## src/rtl/change_dispenser.sv

```systemverilog
// Coin change dispenser: pays an amount in 10/5/2/1 coins from finite stock.
// Ports: start/amount/abort control, stock_load/stock_in, coin pulses, status.
module change_dispenser #(
   parameter int PULSE_CYC  = 4,
   parameter int GAP_CYC    = 4,
   parameter int STOCK_INIT = 20
) (
   input  logic        clk,
   input  logic        rst_n,
   input  logic        start,
   input  logic [9:0]  amount,
   input  logic        abort,
   input  logic        stock_load,
   input  logic [31:0] stock_in,
   output logic        coin10_out,
   output logic        coin5_out,
   output logic        coin2_out,
   output logic        coin1_out,
   output logic        busy,
   output logic        done,
   output logic        short_err,
   output logic [9:0]  remain,
   output logic [31:0] stock_out
);

   localparam int MAXC = (PULSE_CYC > GAP_CYC) ? PULSE_CYC : GAP_CYC;
   localparam int CW   = $clog2(MAXC + 1);
   localparam logic [7:0] INIT = 8'(STOCK_INIT);

   typedef enum logic [2:0] {
      IDLE, SELECT, PULSE, GAP, DONE
   } state_t;

   state_t        state_q;
   logic [9:0]    rem_q;
   logic [7:0]    stock_q [4];
   logic [3:0]    coin_q;
   logic [CW-1:0] cnt_q;
   logic          abort_q;
   logic          busy_q;
   logic          done_q;
   logic          short_q;
   logic [9:0]    remain_q;

   // Index 3..0 = 10, 5, 2, 1 yuan; largest qualifying coin wins.
   logic [3:0] sel_d;
   logic [9:0] val_d;

   always_comb begin
      sel_d = 4'b0000;
      val_d = 10'd0;
      if (rem_q >= 10'd10 && stock_q[3] != 8'd0) begin
         sel_d = 4'b1000;
         val_d = 10'd10;
      end else if (rem_q >= 10'd5 && stock_q[2] != 8'd0) begin
         sel_d = 4'b0100;
         val_d = 10'd5;
      end else if (rem_q >= 10'd2 && stock_q[1] != 8'd0) begin
         sel_d = 4'b0010;
         val_d = 10'd2;
      end else if (rem_q >= 10'd1 && stock_q[0] != 8'd0) begin
         sel_d = 4'b0001;
         val_d = 10'd1;
      end
   end

   always_ff @(posedge clk or negedge rst_n) begin
      if (!rst_n) begin
         state_q  <= IDLE;
         rem_q    <= 10'd0;
         coin_q   <= 4'b0000;
         cnt_q    <= '0;
         abort_q  <= 1'b0;
         busy_q   <= 1'b0;
         done_q   <= 1'b0;
         short_q  <= 1'b0;
         remain_q <= 10'd0;
         for (int i = 0; i < 4; i++) stock_q[i] <= INIT;
      end else begin
         unique case (state_q)
            IDLE: begin
               if (start) begin
                  rem_q    <= amount;
                  remain_q <= 10'd0;
                  short_q  <= 1'b0;
                  abort_q  <= 1'b0;
                  busy_q   <= 1'b1;
                  state_q  <= SELECT;
               end else if (stock_load) begin
                  stock_q[3] <= stock_in[31:24];
                  stock_q[2] <= stock_in[23:16];
                  stock_q[1] <= stock_in[15:8];
                  stock_q[0] <= stock_in[7:0];
               end
            end
            SELECT: begin
               // Zero remainder also yields sel_d == 0.
               if (abort || sel_d == 4'b0000) begin
                  done_q   <= 1'b1;
                  short_q  <= (rem_q != 10'd0);
                  remain_q <= rem_q;
                  state_q  <= DONE;
               end else begin
                  rem_q   <= rem_q - val_d;
                  coin_q  <= sel_d;
                  cnt_q   <= CW'(PULSE_CYC - 1);
                  state_q <= PULSE;
                  for (int i = 0; i < 4; i++)
                     if (sel_d[i]) stock_q[i] <= stock_q[i] - 8'd1;
               end
            end
            PULSE: begin
               if (abort) abort_q <= 1'b1;
               if (cnt_q == '0) begin
                  coin_q  <= 4'b0000;
                  cnt_q   <= CW'(GAP_CYC - 1);
                  state_q <= GAP;
               end else begin
                  cnt_q <= cnt_q - CW'(1);
               end
            end
            GAP: begin
               if (abort) abort_q <= 1'b1;
               if (cnt_q == '0) begin
                  // Abort seen anywhere in pulse/gap ends the payout here.
                  if (abort_q || abort) begin
                     done_q   <= 1'b1;
                     short_q  <= (rem_q != 10'd0);
                     remain_q <= rem_q;
                     state_q  <= DONE;
                  end else begin
                     state_q <= SELECT;
                  end
               end else begin
                  cnt_q <= cnt_q - CW'(1);
               end
            end
            DONE: begin
               done_q  <= 1'b0;
               busy_q  <= 1'b0;
               state_q <= IDLE;
            end
            default: state_q <= IDLE;
         endcase
      end
   end

   assign coin10_out = coin_q[3];
   assign coin5_out  = coin_q[2];
   assign coin2_out  = coin_q[1];
   assign coin1_out  = coin_q[0];
   assign busy       = busy_q;
   assign done       = done_q;
   assign short_err  = short_q;
   assign remain     = remain_q;
   assign stock_out  = {stock_q[3], stock_q[2], stock_q[1], stock_q[0]};

endmodule

```

## config.mk

```make
export PLATFORM = asap7
export DESIGN_NAME = change_dispenser
export DESIGN_NICKNAME = d
export VERILOG_FILES = /design/src/rtl/change_dispenser.sv
export SDC_FILE = /design/constraint.sdc
export NUM_CORES = 1
export LEC_CHECK = 0
export BUFFER_PORTS_ARGS = -buffer_cell BUFx2_ASAP7_75t_R
export CAP_MARGIN = 10
export CORE_MARGIN = 1
export CORE_UTILIZATION = 55
export CORNER = TC
export CTS_CLUSTER_DIAMETER = 5
export DETAILED_ROUTE_END_ITERATION = 8
export PLACE_DENSITY = 0.84
export SLEW_MARGIN = 20
export SYNTH_ARGS = -nofsm -noshare
export SYNTH_HDL_FRONTEND = slang
export SYNTH_SLANG_ARGS = --single-unit
export TNS_END_PERCENT = 20
```

## constraint.sdc

```tcl
# times in ps, capacitances in fF
create_clock -name clk -period 1100 [get_ports clk]
set_input_delay 55 -clock clk [delete_from_list [all_inputs] [get_ports clk]]
set_output_delay 55 -clock clk [all_outputs]
set_load 1 [all_outputs]
```

==> metrics.md, run 1 <==
| Metric | Value |
|---|---|
| Final Hold Fails | `0` |
| CP Launch Type | `flop` |
| Inst Count DP | `691` |
| Port buffer count | `95` |
| Pre-Repair DR Iteration Count | `5` |
| Largest net degree at the start of global routing | `78` |
| Top Layer Used | `M5` |
| Fin crit share | `51.8%` |
| N_diodes | `0` |
| Yosys warns | `1` |
| Synth cell types | `40` |
| Die ar. | `162 um^2` |
| P&R area growth vs syn | `18.7%` |
| Total gr overflow | `0` |
| Avg Cell Area, Syn | `0.133 um^2` |
| Starting density of the core | `56.3%` |
| TritonCTS Buffers | `9` |
| Most frequent CP cell | `AOI21x1` |
| CP Cell Sequence | `INVx1 > OR3x1 > BUFx3 > AOI211x1 > AOI21x1 > AOI21x1 > OA211x2` |
| Post-DP HPWL | `1.04 mm` |
| Number of buffers added for setup after CTS | `0` |
| GRT Total Usage | `10.5%` |
| Finished Layout Cells | `707` |
| Worst slew pin tran | `221 ps` |
| Final Max Slew Viols | `0` |
| Synthesized area | `63.4 um^2` |
| Setup TNS | `0 ps` |
| Fillers | `584` |
| GPL Wtd Cong | `0.584` |
| Most frequent cells in the layout | `BUFx2, INVx1, AO21x1` |
| Routed wire per std cell | `1.95 um` |
| CP arrival | `614 ps` |
| # setup viols final | `0` |
| Routed wl M3 | `717 um` |
| Min cycle time layout | `570 ps` |
| Worst Skew | `4.08 ps` |
| Share of cells above drive strength 1 | `27.7%` |
| CP Max Fanout | `77` |
| Seq/Total Area, Yosys | `39.5%` |
| Core area | `113 um^2` |
| Outcome | `completed` |
| Die height | `12.7 um` |
| Row cnt | `39` |
| Unrepaired setup endpoints after global routing | `false` |
| Delay-heaviest family, CP | `compound AO/OA/AOI/OAI gates` |
| Vias in the first global route | `4814` |
| Post-route antenna net violation count | `0` |
| CTS clk-pin slew, worst paths | `21 ps` |
| Most common cell after layout, fill and taps aside | `BUFx2` |
| Slowest stage delay, CP | `109 ps` |
| I/O pin total | `96` |
| Routed wl M4 | `153 um` |
| First-pass GRT wire length | `2.24 mm` |
| Rel. slew slack | `30.9%` |
| WP buf/inv | `2` |
| Post-synthesis cell count | `478` |
| Die Span X | `12.7 um` |
| Critical path type | `flop to flop` |
| Root Buffer | `BUFx4` |
| Post-detailed-route DRC marker count | `0` |
| CTS tree | `built` |
| H-tree depth | `3` |
| Pwr per Cell Area | `5950 mW/mm^2` |
| Worst vdd ir | `2.31 mV` |
| Max Fclk | `1.76 GHz` |
| Lkg Pwr | `50.5 nW` |
| Hold_ws | `4.08 ps` |
| 1st-iter DRT viols | `159` |
| Type of destination of the critical path | `flop` |
| Critical Path RT | `1144 ps` |
| Number of max-cap violations | `0` |
| R2R cell count | `7` |
| M2 wire length | `449 um` |
| Routed vias/inst | `7.24` |
| Hold Buf Count CTS | `0` |
| Clock buffer depth | `2` |
| Post-cts sizing count | `0` |
| Nets | `672` |
| Vias | `5120` |
| Critical path depth | `7` |
| Yosys reg bits | `66` |
| Worst hold-check path type | `primary input to asynchronous set/reset pin` |
| CTS sink count | `66` |
| Clock Latency Late Sink | `62 ps` |
| Final wirelength | `1.38 mm` |
| CP max-delay cell | `AOI211x1` |
-- flip-flops by register name, summed over array words and instances, names as in the netlist --
register   flops
coin_q         4
remain        10
state_q        3
done           1
cnt_q          3
stock_out     32
rem_q         10
abort_q        1
busy           1
short_err      1
-- path summary, 6_finish.rpt --
path                                 endpoint        from  slack (ps)
max in group asynchronous       stock_out[18]       rst_n         933
worst min register to register      remain[4]   remain[4]          56
worst max register to register   stock_out[0]  state_q[2]         530
worst max-delay path             stock_out[0]  state_q[2]         530
worst min-delay path            stock_out[14]       rst_n           4
min in group clk                     rem_q[9]   amount[9]          13
-- Yosys cell counts, drive strengths merged --
cell type,number,area share [%]
AOI22,4,0.92
AND3,41,6.0
INV,70,4.8
AOI21,15,2.8
TIEHI,1,0.069
NOR2,10,1.6
AND4,11,1.8
AO22,26,5.5
XNOR2,1,0.25
AND5,3,0.83
AO221,2,0.46
OAI21,30,5.5
BUF,28,3.6
AO211,1,0.37
OA222,1,0.28
OR4,4,0.64
AO32,2,0.37
AO21,68,9.4
AND2,20,2.9
NAND2,13,1.8
OA211,11,2.0
AOI211,5,1.4
OR3,23,3.2
OA21,8,1.3
OR2,5,0.69
DFFASRHQN,66,39
OR5,1,0.18
NAND3,1,0.25
FA,1,0.32
MAJ,1,0.21
OAI22,5,1.1
-- final cells by class --
class	count	area, um^2	area share [%]
timing repair buffer	98	7.19	9.55
multi-input combinational	313	33.0	43.8
tap	78	2.27	3.02
clock buffer	15	1.76	2.34
sequential	66	25.0	33.3
tie	66	2.89	3.84
clock inverter	1	0.0729	0.0969
inverter	70	3.06	4.07
-- power breakdown --
| group | switching [mW] | total [mW] | internal (mW) |
|---|---|---|---|
| combinational | 0.128 | 0.237 | 0.109 |
| clock | 0.0243 | 0.0531 | 0.0288 |
| sequential | 0.0431 | 0.157 | 0.114 |
| total | 0.195 | 0.447 | 0.252 |
-- cells by family after synthesis --
kind of cell	after synthesis	share of synthesized area, %
AO/OA/AOI/OAI	178	31.4
XOR/XNOR	1	0.253
adder cells (fa/ha/maj)	2	0.529
buffers and inverters	98	8.46
flip-flops	66	39.5
other	1	0.0690
AND/OR/NAND/NOR	132	19.8
-- routing by layer --
layer	vias to the layer above	GRT usage, %
M2	2759	22.8
M3	378	21.7
M1	1911	-
M6	0	0
M7	-	0
M5	0	3.96
M4	72	2.88
-- per-stage QoR --
stage	utilization, %	power [mW]	setup WS (ps)	cell area, um^2
6_report	66.8	0.447	530	75.2
5_1_grt	66.8	0.465	508	75.2
4_1_cts	66.8	0.447	531	75.2
3_5_place_dp	65.2	0.394	534	73.4
3_3_place_gp	65.2	0.389	546	73.4
2_1_floorplan	-	0.351	697	66.2
(Power assumes the default switching activity.)
==> inputs of run 2 (changes only) <==
--- a/config.mk
+++ b/config.mk
@@ -8,11 +8,11 @@
 export BUFFER_PORTS_ARGS = -buffer_cell BUFx2_ASAP7_75t_R
 export CAP_MARGIN = 10
 export CORE_MARGIN = 1
-export CORE_UTILIZATION = 55
+export CORE_UTILIZATION = 51
 export CORNER = TC
 export CTS_CLUSTER_DIAMETER = 5
 export DETAILED_ROUTE_END_ITERATION = 8
-export PLACE_DENSITY = 0.84
+export PLACE_DENSITY = 0.82
 export SLEW_MARGIN = 20
 export SYNTH_ARGS = -nofsm -noshare
 export SYNTH_HDL_FRONTEND = slang
==> constraint.sdc (replaced) <==
# times in ps, capacitances in fF
create_clock -name clk -period 506 [get_ports clk]
set_input_delay 25.3 -clock clk [delete_from_list [all_inputs] [get_ports clk]]
set_output_delay 25.3 -clock clk [all_outputs]
set_load 1 [all_outputs]
==> run 2 against run 1 <==
Against the previous run:
- cell area is 3.8% higher
- combinational power is 120% higher
- power is 120% higher
- sequential power is 120% higher
- setup slack worse by 500 ps
- global-route usage is 0.46 points lower
- critical path type unchanged
- die area is 6.6% higher
==> metrics.md, run 2 (synthesis gave the netlist of run 1 again) <==
| Metric | Value |
|---|---|
| Outcome | `completed` |
| Design Area, Final | `78.1 um^2` |
| Row cnt | `40` |
| P&R area growth vs syn | `23.2%` |
| Total gr overflow | `0` |
| Flip-flop count of the largest register, all copies and words added | `32` |
| Die Span X | `13.1 um` |
| Crit path launch | `stock_out[0]` |
| Worst reg2reg endpoint | `stock_out[11]` |
| M2 wire length | `497 um` |
| Switching power share of the total | `43.7%` |
| CP Max Fanout | `14` |
| Setup TNS | `0 ps` |
| TritonCTS Buffers | `9` |
| I/O pin total | `96` |
| Unrepaired setup endpoints after global routing | `false` |
| Vias in the first global route | `4827` |
| Nets | `709` |
| Routed wl M4 | `140 um` |
| Finished Layout Cells | `746` |
| Pwr per Cell Area | `12600 mW/mm^2` |
| Clock Latency Late Sink | `63 ps` |
| First-pass GRT wire length | `2.31 mm` |
| Inst Count DP | `696` |
| H-tree depth | `3` |
| Hold_ws | `1.45 ps` |
| Post-route antenna net violation count | `0` |
| CP arrival | `515 ps` |
| 1st-iter DRT viols | `166` |
| Post-DP HPWL | `1.08 mm` |
| Post-cts sizing count | `0` |
| Comb power frac | `53.7%` |
| Min cycle time layout | `471 ps` |
| Clock buffer depth | `2` |
| Flop pwr share | `34.4%` |
| Core area | `120 um^2` |
| Max Fclk | `2.12 GHz` |
| CP Launch Type | `flop` |
| Worst hold-check path type | `primary input to asynchronous set/reset pin` |
| GPL Wtd Cong | `0.590` |
| Final Hold Fails | `0` |
| CTS sink count | `66` |
| Pre-Repair DR Iteration Count | `4` |
| Largest net degree at the start of global routing | `77` |
| Final Max Slew Viols | `0` |
| Worst slew pin tran | `271 ps` |
| Worst vdd ir | `6.39 mV` |
| Lkg Pwr | `53.4 nW` |
| Root Buffer | `BUFx4` |
| Critical Path RT | `550 ps` |
| Sw Pwr | `430 uW` |
| Rel. slew slack | `15.2%` |
| Final wirelength | `1.43 mm` |
| Routed wire per std cell | `1.92 um` |
| Fin crit share | `93.1%` |
| Share of cells above drive strength 1 | `31.7%` |
| GRT Total Usage | `10.0%` |
| # setup viols final | `0` |
| Reg2reg setup slack | `35 ps` |
| Starting density of the core | `53.0%` |
| Critical path type | `flop to flop` |
| Finished Core Util | `65.3%` |
| Most common cell after layout, fill and taps aside | `BUFx2` |
| R2r startpoint | `stock_out[0]` |
| N_diodes | `0` |
| Routed vias/inst | `7.09` |
| Vias | `5288` |
| CTS clk-pin slew, worst paths | `24 ps` |
| Worst Skew | `4.23 ps` |
| Die ar. | `173 um^2` |
| Routed wl M3 | `738 um` |
| Die height | `13.1 um` |
| Clock power frac | `12.0%` |
| Number of max-cap violations | `0` |
| CTS tree | `built` |
| Post-detailed-route DRC marker count | `0` |
| Critical Path Sink | `stock_out[11]` |
| Port buffer count | `95` |
| Type of destination of the critical path | `flop` |
| Cell area after placement | `73.8 um^2` |
| R2R cell count | `8` |
| Most frequent cells in the layout | `BUFx2, INVx1, AO21x1` |
| Number of buffers added for setup after CTS | `0` |
| Pint | `553 uW` |
-- run 2: changes by cell type in the layout (fill, tap and decap cells not counted) --
cell    delta
BUFx2     +33
BUFx8      -4
BUFx10     +3
BUFx3      +2
INVx3      +2
BUFx6f     +1
-- run 2: timing repair --
action | in CTS | in global routing
endpoints found under the hold margin | 41 | 17
endpoints found under the setup margin | 0 | 0
hold buffers | 17 | 17
-- run 2: worst min path at each step --
stage                                to  slack, ps  cells past startpoint
after floorplan           stock_out[10]         -1                      0
after global placement         rem_q[9]         52                      3
after detailed placement       rem_q[4]         52                      3
after CTS                 stock_out[23]       0.02                      3
after global routing      stock_out[31]        0.1                      3
final                           abort_q          1                      2
-- run 2: worst max-delay path: stages (launching register included) --
cell         delay, ps
DFFASRHQNx1         82
AND4x1              54
AND4x2              48
AO21x1              30
AOI211x1            50
AOI21x1             66
AOI21x1             66
OAI21x1             19
AO22x1              32
-- run 2: layout make-up --
class / count / area [um^2]
well taps: 80 / 2.33
clock inverters: 3 / 0.219
flip-flops and latches: 66 / 25.0
inverters: 70 / 3.06
repair buffers: 135 / 9.99
fillers: 643 / 41.5
tie cells: 66 / 2.89
clock buffers: 13 / 1.60
multi-input cells: 313 / 33.0
-- run 2: stage by stage --
stage / worst slack [ps] / power (mW)
after detailed placement: 38.3 / 0.860
after CTS: 39.1 / 0.977
after global routing: 16.4 / 1.02
after global placement: 46.2 / 0.850
final: 35.0 / 0.983
after floorplan: 103 / 0.763
-- run 2: power groups by stage --
stage	Clock (mW)	Combinational [mW]	Sequential (mW)
2_1_floorplan	0	0.448	0.315
3_3_place_gp	0	0.512	0.337
3_5_place_dp	0	0.519	0.340
4_1_cts	0.118	0.523	0.337
5_1_grt	0.123	0.554	0.343
6_report	0.118	0.527	0.338
-- run 2: routing by layer --
metal,part of all wire [%],up-vias,global-route usage (%)
M7,0,-,0
M1,-,1985,-
M4,9.8,70,3.14
M5,3.8,0,3.47
M6,0,0,0
M2,35,2838,22.0
M3,52,395,20.4
